==> config.mk <==
export PLATFORM = asap7
export DESIGN_NAME = register_file_4x24
export DESIGN_NICKNAME = d
export VERILOG_FILES = /design/src/rtl/register_file_4x24.sv
export SDC_FILE = /design/constraint.sdc
export NUM_CORES = 1
export LEC_CHECK = 0
export BUFFER_PORTS_ARGS = -buffer_cell BUFx2_ASAP7_75t_R
export CAP_MARGIN = 20
export CORE_ASPECT_RATIO = 0.9
export CORE_UTILIZATION = 50
export CORNER = BC
export CTS_BUF_LIST = BUFx2_ASAP7_75t_R BUFx4_ASAP7_75t_R BUFx8_ASAP7_75t_R
export DETAILED_ROUTE_END_ITERATION = 12
export PLACE_DENSITY_LB_ADDON = 0.25
export REMOVE_ABC_BUFFERS = 1
export SLEW_MARGIN = 10
export SYNTH_ARGS = -nofsm -noshare
export SYNTH_HDL_FRONTEND = slang
export SYNTH_SLANG_ARGS = --single-unit
==> constraint.sdc <==
# times in ps, capacitances in fF
create_clock -name clk -period 270 [get_ports clk]
set_input_delay 40.5 -clock clk [delete_from_list [all_inputs] [get_ports clk]]
set_output_delay 40.5 -clock clk [all_outputs]
set_load 5 [all_outputs]
==> src/rtl/register_file_4x24.sv <==
// Four-entry register file with one write port and two independently enabled, registered read ports.
// Optional REGFILE_BYPASS_EN forwards same-cycle write data to a colliding read.
module register_file_4x24 #(
  parameter int WIDTH = 24,
  parameter int NREGS = 4
) (
  input  logic             clk,
  input  logic             rst_n,
  input  logic             we,
  input  logic [1:0]       waddr,
  input  logic [WIDTH-1:0] wdata,
  input  logic             re_a,
  input  logic [1:0]       raddr_a,
  input  logic             re_b,
  input  logic [1:0]       raddr_b,
  output logic [WIDTH-1:0] rdata_a,
  output logic [WIDTH-1:0] rdata_b,
  output logic [3:0]       written
);

  logic [WIDTH-1:0] regs [NREGS];
  logic [WIDTH-1:0] rd_a_next;
  logic [WIDTH-1:0] rd_b_next;

  always_comb begin
    rd_a_next = regs[raddr_a];
    rd_b_next = regs[raddr_b];
`ifdef REGFILE_BYPASS_EN
    // a write landing on the same index this edge wins over the stored value
    if (we && (waddr == raddr_a)) rd_a_next = wdata;
    if (we && (waddr == raddr_b)) rd_b_next = wdata;
`endif
  end

  always_ff @(posedge clk) begin
    if (!rst_n) begin
      for (int unsigned i = 0; i < NREGS; i++) regs[i] <= '0;
      written <= '0;
    end else if (we) begin
      regs[waddr]    <= wdata;
      written[waddr] <= 1'b1;
    end
  end

  always_ff @(posedge clk) begin
    if (!rst_n) begin
      rdata_a <= '0;
      rdata_b <= '0;
    end else begin
      if (re_a) rdata_a <= rd_a_next;
      if (re_b) rdata_b <= rd_b_next;
    end
  end

endmodule

==> impl_results.md, run 1 <==
- Min Tclk post-route: between 150 and 200 ps
- HPWL Detailed: 1620 um
- Area grow syn2layout: 7.19%
- Rel. slew slack: 55.5%
- Pre-CTS setup slack: 47.9 ps
- Final nets: 960
- Worst Tran Pin Value: 143 ps
- Synth Instances: 886
- Die Height: ~16 um
- Critical-path cell list: INVx1 > BUFx2
- Sequential element share of the synthesized area: 38.1%
- Slew Viols, Final: 0
- Setup ws final: between 100 and 150 ps
- Wire per inst: 2.50 um
- Worst Path Arrival: 128 ps
- Tot GR Track Use: 10.9%
- First-pass GRT wire length: 3960 um
- Diodes inserted: 0
- Pwr dens: 15600 nW/um^2
- Crit end category: output pin
- Clock tree buffer depth: 2
- Max cap viols: 0
- DIE WIDTH: 17.9 um
- Clock Latency Late Sink: a little under 60 ps
- Post_cts resized: 0
- Pre-antenna DRT Iters: 4
- Die area: 291 um^2
- Slowest cell on crit path: DFFHQNx1
- Setup TNS: 0 ps
- Largest net degree at the start of global routing: 76
- PortBufs: 86
- Worst hold path type: input port to flop
- Worst path top cell family by delay: flip-flops
- Unrepaired setup endpoints after global routing: false
- Number of DRC markers in iteration 0: 142
- #FFs+latches synth: 148
- CTS tree: built
- Clock-pin slew on the worst setup and hold paths: 13 ps
- Remaining global-route overflow: 0
- CTS root buf: BUFx4
- Max VDD drop: 6.33 mV
- Clock sinks: 148
- Critical Path Fanout Max: 2
- Core area: 222 um^2
- Avg Synthesized Cell Area: roughly 0.13 um^2
- Final setup violation count: 0
- Worst EP required: 230 ps
- CTS buffer count: 17
- Crit start category: flop
- Ys Warns: 1
- Initial Util: 51.0%
- Routability cong.: roughly 0.54
- Leakage power: 72.5 nW
- Proportion of layout cells with a drive suffix above 1: 33.4%
- Number of global-route vias before repair: between 7000 and 8000
- Routed wire length: 2610 um
- Most common cell after layout, fill and taps aside: DFFHQNx1
- Synth unique cells: 22
- Crit-path max cell delay: 35 ps
- Commonest cells after routing, fill and taps aside: 148 x DFFHQNx1, 126 x AO21x1, 100 x AND2x2
- DRT antenna net count: 0
- Max Clk Rate: 5930 MHz
- Hold Vio Cnt, Final: 0
- FFs w/ async S/R, synth: 0%
- H-tree levels: 4
- CP bufs+invs: 2
- Residual DRC: 0
- Vias per cell: between 7 and 8
- Std-Cell Rows: between 50 and 60
- WS Path Type: flop to output pin
- Top Ports: 87
- Post-CTS setup repair buffer count: 0
- Mapped Area: 113 um^2
- Period utilization: 62.5%
- Post-cts hold buffer count: 0
- Status: complete, no violations
- Vias: 8099
- Worst clock skew: 3.44 ps
- Top_reg_cell synth: DFFHQNx1
==> metal layers <==
metal / vias to the layer above / track usage, % / wire length (um)
M1: 3166 / - / -
M2: 4429 / 25.4 / 1020
M3: 444 / 22.4 / 1300
M4: 60 / 2.89 / 241
M5: 0 / 1.96 / 45
M6: 0 / 0 / 0
M7: - / 0 / 0
==> path summary, 6_finish.rpt <==
path	depth (start not counted)	endpoint	slack, ps	from
setup / recovery	2	rdata_b[18]	101	rdata_b[18]$_SDFFE_PN0P_
setup reg to reg	3	rdata_a[23]$_SDFFE_PN0P_	163	regs[2][23]$_SDFFCE_PN0P_
hold reg to reg	2	written[1]$_SDFFE_PN0P_	44	written[1]$_SDFFE_PN0P_
hold / removal	3	regs[3][1]$_DFFE_PP_	9	wdata[1]
==> worst min-delay path: cells and delay by family <==
kind            cells  cell delay [ps]
compound gates      1               12
buf+inv             1               13
simple gates        1               13
==> synthesized netlist by cell type, types with 2 or more instances <==
cell type / instances / area share [%]
AO21x2: 66 / 5.9
BUFx6f: 8 / 1.0
BUFx2: 61 / 3.9
BUFx3: 18 / 1.4
AO32x1: 3 / 0.31
OAI21x1: 48 / 4.9
AND2x2: 100 / 7.7
AO21x1: 126 / 9.7
AND4x1: 96 / 8.6
DFFHQNx1: 148 / 38
INVx2: 3 / 0.15
INVx1: 80 / 3.1
AOI221x1: 48 / 8.6
OR3x1: 2 / 0.15
NOR2x1: 72 / 5.6
==> power by group <==
part	switching [W]	total, W	internal (W)
registers	0.0000227	0.000901	0.000879
logic	0.000215	0.000356	0.000140
clock network	0.000324	0.000637	0.000313
total	0.000561	0.00189	0.00133
==> logic make-up after synthesis <==
logic type,after synthesis,share of synthesized area (%)
AO/OA/AOI/OAI,292,29.7
buffers and inverters,171,9.69
flip-flops,148,38.1
AND/OR/NAND/NOR,275,22.6
==> through the flow <==
stage | instances | hold WS (ps) | util, % | total power, W | cell area (um^2)
final | 1042 | 8.62 | 54.7 | 0.00189 | 121
after global routing | 1042 | 5.38 | 54.7 | 0.00193 | 121
after CTS | 1042 | 6.95 | 54.7 | 0.00189 | 121
after detailed placement | 1010 | 43.5 | 52.9 | 0.00128 | 118
after global placement | 1010 | 43.2 | 52.9 | 0.00128 | 118
after floorplan | 798 | 40.7 | - | 0.00116 | 106
==> sequential cells by signal, summed over array words and instances (netlist names) <==
signal and count:
rdata_b 24, regs 96, rdata_a 24, written 4
==> cell type report <==
cell class / instances / area (um^2)
fillers: 1173 / 101
multi-input cells: 567 / 59.2
flip-flops and latches: 148 / 43.2
repair buffers: 108 / 8.49
inverters: 83 / 3.67
clock buffers: 21 / 3.19
well taps: 104 / 3.03
clock inverters: 11 / 0.744
Power figures use the tool's default switching activity.
==> inputs of run 2 (changes only) <==
==> constraint.sdc (replaced) <==
# times in ps, capacitances in fF
create_clock -name clk -period 170 [get_ports clk]
set_input_delay 25.5 -clock clk [delete_from_list [all_inputs] [get_ports clk]]
set_output_delay 25.5 -clock clk [all_outputs]
set_load 5 [all_outputs]
==> run 2 against run 1 <==
  * Sequential cell count stayed put
  * Clock skew decreased by 0.35 ps
  * Sequential power is 59% higher
  * Wire length decreased by 1.2%
  * Power is 66% higher
  * Critical endpoint is now rdata_a[15]
  * Hold slack got worse by 6.8 ps
  * Register-to-register slack worse by 97 ps
  * Via count increased by 3.7%
  * Highest routed layer unchanged
  * Clock power grew 74%
  * Worst setup slack worse by 85 ps
==> impl_results.md, run 2 (same netlist as run 1, synthesis figures left out) <==
- Initial Util: 51.0% (unchanged)
- Post-cts hold buffer count: 24 (+24)
- Worst EP required: 145 ps (-85 ps)
- Critical-path cell list: INVx1 > BUFx2
- Pwr dens: 24800 nW/um^2 (+59%)
- DRT antenna net count: 0 (unchanged)
- Layout Cells excl Fill: 1088 (+4.4%)
- Leakage power: 76.6 nW (+5.6%)
- Clock-pin slew on the worst setup and hold paths: 13 ps (about the same)
- Diodes inserted: 0 (unchanged)
- Max VDD drop: 11.9 mV (+88%)
- DIE WIDTH: 17.9 um (unchanged)
- Routability cong.: 0.566 (+3.9%)
- Tot GR Track Use: 10.6% (-0.23 points)
- Core area: 222 um^2 (unchanged)
- PortBufs: 86 (unchanged)
- WHS Endpoint: rdata_a[18]$_SDFFE_PN0P_
- Setup ws final: 16.4 ps (-84.9 ps)
- Hold Vio Cnt, Final: 0 (unchanged)
- Unrepaired setup endpoints after global routing: false
- Vias per cell: 7.72 (-0.67%)
- Proportion of layout cells with a drive suffix above 1: 36.5% (+3.1 points)
- Top Ports: 87 (unchanged)
- Commonest cells after routing, fill and taps aside: 148 x DFFHQNx1, 126 x AO21x1, 112 x BUFx2
- CTS buffer count: 17 (unchanged)
- Status: complete, no violations
- Crit start category: flop
- Wire per inst: 2.37 um (-5.4%)
- Cell Area, Placed: 120 um^2 (+2.2%)
- Largest net degree at the start of global routing: 49 (-36%)
- Worst clock skew: 3.08 ps (-0.354 ps)
- Area grow syn2layout: 11.6%
- Cells on worst reg2reg path: 3 (unchanged)
- Hold-critical path depth: 3 (unchanged)
- Die Height: 16.3 um (unchanged)
- Critical Path Fanout Max: 2 (unchanged)
- Largest reg by FF count: regs
- Max cap viols: 0 (unchanged)
- Worst path top cell family by delay: buffers and inverters
- Max Clk Rate: 6510 MHz
- H-tree levels: 4 (unchanged)
- Worst Path Arrival: 128 ps (about the same)
- Reg2reg setup slack: 66 ps (-97 ps)
- Slew Viols, Final: 0 (unchanged)
- HPWL Detailed: 1710 um (+5.1%)
- Slowest cell on crit path: DFFHQNx1
- First-pass GRT wire length: 3910 um (-1.3%)
- Number of global-route vias before repair: 7484 (+1.8%)
- Final setup violation count: 0 (unchanged)
- Rel. slew slack: 68.6% (+13 points)
- Vias: 8400 (+3.7%)
- Fin area: 126 um^2 (+4.1%)
- Post_cts resized: 0 (unchanged)
- Crit-path max cell delay: 34 ps (about the same)
- Std-Cell Rows: 52 (unchanged)
- DP Cell Count: 1032 (+2.2%)
- Clock sinks: 148 (unchanged)
- Min-delay src: re_a
- Clock Latency Late Sink: 58 ps (about the same)
- Wire length on M3: 1230 um (-5.7%)
- WS Path Type: flop to output pin
- Remaining global-route overflow: 0 (unchanged)
- Final nets: 1006 (+4.8%)
- R2r endpoint: rdata_b[10]$_SDFFE_PN0P_
- Regs by FF count: regs x96, rdata_a x24, rdata_b x24
- CP bufs+invs: 2 (unchanged)
- DR WL M4: 278 um (+15%)
- Most common cell after layout, fill and taps aside: DFFHQNx1
- Worst hold path type: input port to flop
- R2R Path Start: regs[3][10]$_DFFE_PP_
- Post-CTS setup repair buffer count: 0 (unchanged)
- Number of DRC markers in iteration 0: 156 (+9.9%)
- Highest routed layer: M5
- CTS root buf: BUFx4
- Residual DRC: 0 (unchanged)
- Worst Tran Pin Value: 100 ps (-42.1 ps)
- Die area: 291 um^2 (unchanged)
- Pre-antenna DRT Iters: 3 (-1)
- Clock tree buffer depth: 2 (unchanged)
- Crit end category: output pin
- Number of flip-flops in the largest register: 96 (unchanged)
- CTS tree: built
- Pre-CTS setup slack: 5.01 ps (-42.9 ps)
- Period utilization: 90.4%
- Min Tclk post-route: 154 ps
- Routed wire length: 2580 um (-1.2%)
- Wl on M2: 1030 um (+0.59%)
[run 2: layer usage]
layer,track usage [%],vias to the layer above
M1,-,3258
M6,0,0
M3,21.3,538
M4,2.86,58
M5,1.76,0
M2,25.7,4546
M7,0,-
[run 2: worst reg2reg max path, stage by stage (launching register included)]
cell	delay (ps)
DFFHQNx1	42
AND2x2	20
AO21x1	16
AOI221x1	12
[run 2: worst max path at each step]
stage	start	to	slack [ps]	depth (start not counted)
3_5_place_dp	waddr[1]	regs[1][2]$_SDFFCE_PN0P_	5	4
5_1_grt	rdata_b[22]$_SDFFE_PN0P_	rdata_b[22]	10	2
3_3_place_gp	waddr[1]	regs[1][7]$_SDFFCE_PN0P_	6	4
4_1_cts	rdata_b[22]$_SDFFE_PN0P_	rdata_b[22]	13	2
6_report	rdata_a[15]$_SDFFE_PN0P_	rdata_a[15]	16	2
2_1_floorplan	rst_n	regs[3][10]$_DFFE_PP_	-74	3
[run 2: through the flow]
| stage | hold WS (ps) | util, % | TNS, ps | total power, W |
|---|---|---|---|---|
| after floorplan | 25.7 | - | -2814 | 0.00185 |
| after global placement | 43.4 | 54.1 | 0 | 0.00205 |
| after detailed placement | 43.4 | 54.1 | 0 | 0.00205 |
| after CTS | 0.272 | 56.9 | 0 | 0.00314 |
| after global routing | 0.398 | 56.9 | 0 | 0.00320 |
| final | 1.79 | 56.9 | 0 | 0.00314 |
[run 2: where the power goes]
| part | switching [W] | total, W | internal [W] | leakage, nW |
|---|---|---|---|---|
| logic | 0.000349 | 0.000596 | 0.000247 | 48.7 |
| registers | 0.0000356 | 0.00143 | 0.00140 | 24.1 |
| clock network | 0.000503 | 0.00111 | 0.000608 | 3.75 |
| total | 0.000888 | 0.00314 | 0.00225 | 76.6 |
[run 2: final cells by class]
type / instances / area, um^2
fillers: 1193 / 95.7
multi-input cells: 567 / 59.2
flip-flops and latches: 148 / 43.2
repair buffers: 154 / 12.9
clock buffers: 24 / 3.92
inverters: 83 / 3.67
well taps: 104 / 3.03
clock inverters: 8 / 0.583
==> inputs of run 3 (changes only) <==
--- a/config.mk
+++ b/config.mk
@@ -5,6 +5,7 @@
 export SDC_FILE = /design/constraint.sdc
 export NUM_CORES = 1
 export LEC_CHECK = 0
+export ABC_AREA = 1
 export BUFFER_PORTS_ARGS = -buffer_cell BUFx2_ASAP7_75t_R
 export CAP_MARGIN = 20
 export CORE_ASPECT_RATIO = 0.9
==> run 3 against run 2 <==
  * Final cell count up 0.92%
  * Clock power fell by 8%
  * Synthesized cell count decreased by 4.3%
  * Wire length shrank 7.8%
  * Largest cell class unchanged
  * Critical path type unchanged
  * Combinational power rose by 3.4%
  * First-iteration DRC count decreased by 38%
  * Sequential power barely moved
==> impl_results.md, run 3 <==
- Area grow syn2layout: 14.2%
- HPWL Detailed: 1630 um (-4.5%)
- Ys Warns: 1 (unchanged)
- CTS tree: built
- CTS buffer count: 17 (unchanged)
- Clock tree buffer depth: 2 (unchanged)
- Routed wire length: 2370 um (-7.8%)
- Most common library cells after synthesis: 148 x DFFHQNx1, 148 x OAI21x1, 123 x NOR2x1, 82 x INVx1
- CTS root buf: BUFx4
- DRT antenna net count: 0 (unchanged)
- Post-synthesis adder-cell area fraction: 0% (unchanged)
- Min Tclk post-route: 154 ps (+0.338 ps)
- Vias per cell: 7.11 (-7.9%)
- Worst Tran Pin Value: 94.4 ps (-6.10 ps)
- Clock Latency Late Sink: 58 ps (about the same)
- Pwr dens: 23900 nW/um^2 (-3.7%)
- Regs by FF count: regs x96, rdata_a x24, rdata_b x24
- Main combinational cell family by area after synthesis: compound AO/OA/AOI/OAI gates
- Max cap viols: 0 (unchanged)
- Post-synthesis compound-gate area fraction: 35.8% (+6.1 points)
- Share of Yosys cell area claimed by the top area cell type: 38.1% (about the same)
- Clock sinks: 148 (unchanged)
- Synth Instances: 848 (-4.3%)
- H-tree levels: 4 (unchanged)
- Final setup violation count: 0 (unchanged)
- Post_cts resized: 0 (unchanged)
- Commonest cells after routing, fill and taps aside: 148 x OAI21x1, 148 x DFFHQNx1, 144 x BUFx2
- Post-CTS setup repair buffer count: 0 (unchanged)
- Worst Path Arrival: 128 ps (about the same)
- Remaining global-route overflow: 0 (unchanged)
- Vias: 7810 (-7.0%)
- DP Cell Count: 1010 (-2.1%)
- Min-delay src: wdata[17]
- Launch point of the worst path: written[0]$_SDFFE_PN0P_
- FFs w/ async S/R, synth: 0% (unchanged)
- Cell taking the most area after synthesis: DFFHQNx1
- Wire per inst: 2.16 um (-8.7%)
- Critical Path Fanout Max: 2 (unchanged)
- Period utilization: 90.6% (+0.20 points)
- Max VDD drop: 12.4 mV (+4.4%)
- Top Ports: 87 (unchanged)
- #FFs+latches synth: 148 (unchanged)
- Number of flip-flops in the largest register: 96 (unchanged)
- Residual DRC: 0 (unchanged)
- Rel. slew slack: 70.5% (+1.9 points)
- Worst EP required: 145 ps (about the same)
- Layout Cells excl Fill: 1098 (+0.92%)
- Crit start category: flop
- Std-Cell Rows: 52 (unchanged)
- Mapped Area: 113 um^2 (about the same)
- Avg Synthesized Cell Area: 0.134 um^2 (+4.5%)
- Die area: 291 um^2 (about the same)
- Unrepaired setup endpoints after global routing: false
- Proportion of layout cells with a drive suffix above 1: 25.5% (-11 points)
- Core area: 222 um^2 (unchanged)
- Status: complete, no violations
- Tot GR Track Use: 10.1% (-0.50 points)
- Overall power: 0.00310 W (-1.3%)
- Worst hold path type: input port to flop
- Clock-pin slew on the worst setup and hold paths: 14 ps (about the same)
- Die Height: 16.3 um (about the same)
- Largest cells by area after synthesis: DFFHQNx1 38%, OAI21x1 15%, NOR2x1 9.5%
- First-pass GRT wire length: 3790 um (-3.2%)
- XOR/XNOR Fraction of Synth Area: 0% (unchanged)
- Number of global-route vias before repair: 7361 (-1.6%)
- Setup TNS: 0 ps (unchanged)
- Leakage power: 69.5 nW (-9.2%)
- Routability cong.: 0.565 (-0.21%)
- Max Clk Rate: 6490 MHz (-0.22%)
- PortBufs: 86 (unchanged)
- Hold Vio Cnt, Final: 0 (unchanged)
- Largest reg by FF count: regs
- Slew Viols, Final: 0 (unchanged)
- Post-cts hold buffer count: 50 (+110%)
- Worst clock skew: 3.02 ps (-0.0665 ps)
- Crit end category: output pin
- Top_reg_cell synth: DFFHQNx1
- DIE WIDTH: 17.9 um (about the same)
- Largest net degree at the start of global routing: 37 (-24%)
- R2R Path Start: regs[0][14]$_SDFFCE_PN0P_
- Simple-Gate Fraction of Synth Area: 17.5% (-5.1 points)
- Synth unique cells: 19 (-14%)
- Number of DRC markers in iteration 0: 97 (-38%)
- Final nets: 1017 (+1.1%)
- Sequential element share of the synthesized area: 38.1% (about the same)
- Diodes inserted: 0 (unchanged)
- Pre-antenna DRT Iters: 4 (+1)
- WS Path Type: flop to output pin
- Initial Util: 51.1% (about the same)
[run 3: layer usage]
| layer | up-vias | track usage, % | wire [um] |
|---|---|---|---|
| M6 | 0 | 0 | 0 |
| M3 | 388 | 19.7 | 1120 |
| M7 | - | 0 | 0 |
| M2 | 4261 | 25.1 | 1000 |
| M5 | 0 | 1.97 | 48 |
| M1 | 3105 | - | - |
| M4 | 56 | 2.42 | 203 |
[run 3: path summary, 6_finish.rpt]
path / slack [ps] / to / depth (start not counted)
worst max-delay path: 16 / written[0] / 2
worst min-delay path: 2 / regs[1][17]$_SDFFCE_PN0P_ / 4
worst max register to register: 67 / rdata_b[14]$_SDFFE_PN0P_ / 3
worst min register to register: 36 / written[2]$_SDFFE_PN0P_ / 1
[run 3: power by group]
group	switching [W]	internal [W]	total [W]	leakage, nW
logic	0.000393	0.000224	0.000616	42.3
registers	0.0000628	0.00139	0.00146	24.0
clock network	0.000535	0.000489	0.00102	3.31
[run 3: critical path: stages, from the launching register on]
cell,delay [ps]
DFFHQNx1,41
INVx1,9
BUFx2,20
[run 3: through the flow]
| step | hold WS, ps | utilization, % | cell area (um^2) | setup WS (ps) |
|---|---|---|---|---|
| floorplan | 21.4 | - | 107 | -79.7 |
| global placement | 35.2 | 54.6 | 121 | 13.0 |
| detailed placement | 35.3 | 54.6 | 121 | 9.82 |
| CTS | 0.0985 | 58.1 | 129 | 14.1 |
| global route | 0.272 | 58.3 | 130 | 9.53 |
| finish | 1.91 | 58.3 | 130 | 16.0 |
[run 3: kinds of logic after synthesis]
logic type             after synthesis
AO/OA/AOI/OAI                      342
buffers and inverters              155
flip-flops                         148
AND/OR/NAND/NOR                    203
[run 3: area by class of cell]
cell class,count,area [um^2]
clock buffers,18,2.97
clock inverters,13,1.05
fillers,1182,92.6
inverters,85,3.79
multi-input cells,545,60.4
flip-flops and latches,148,43.2
well taps,104,3.03
repair buffers,185,15.1
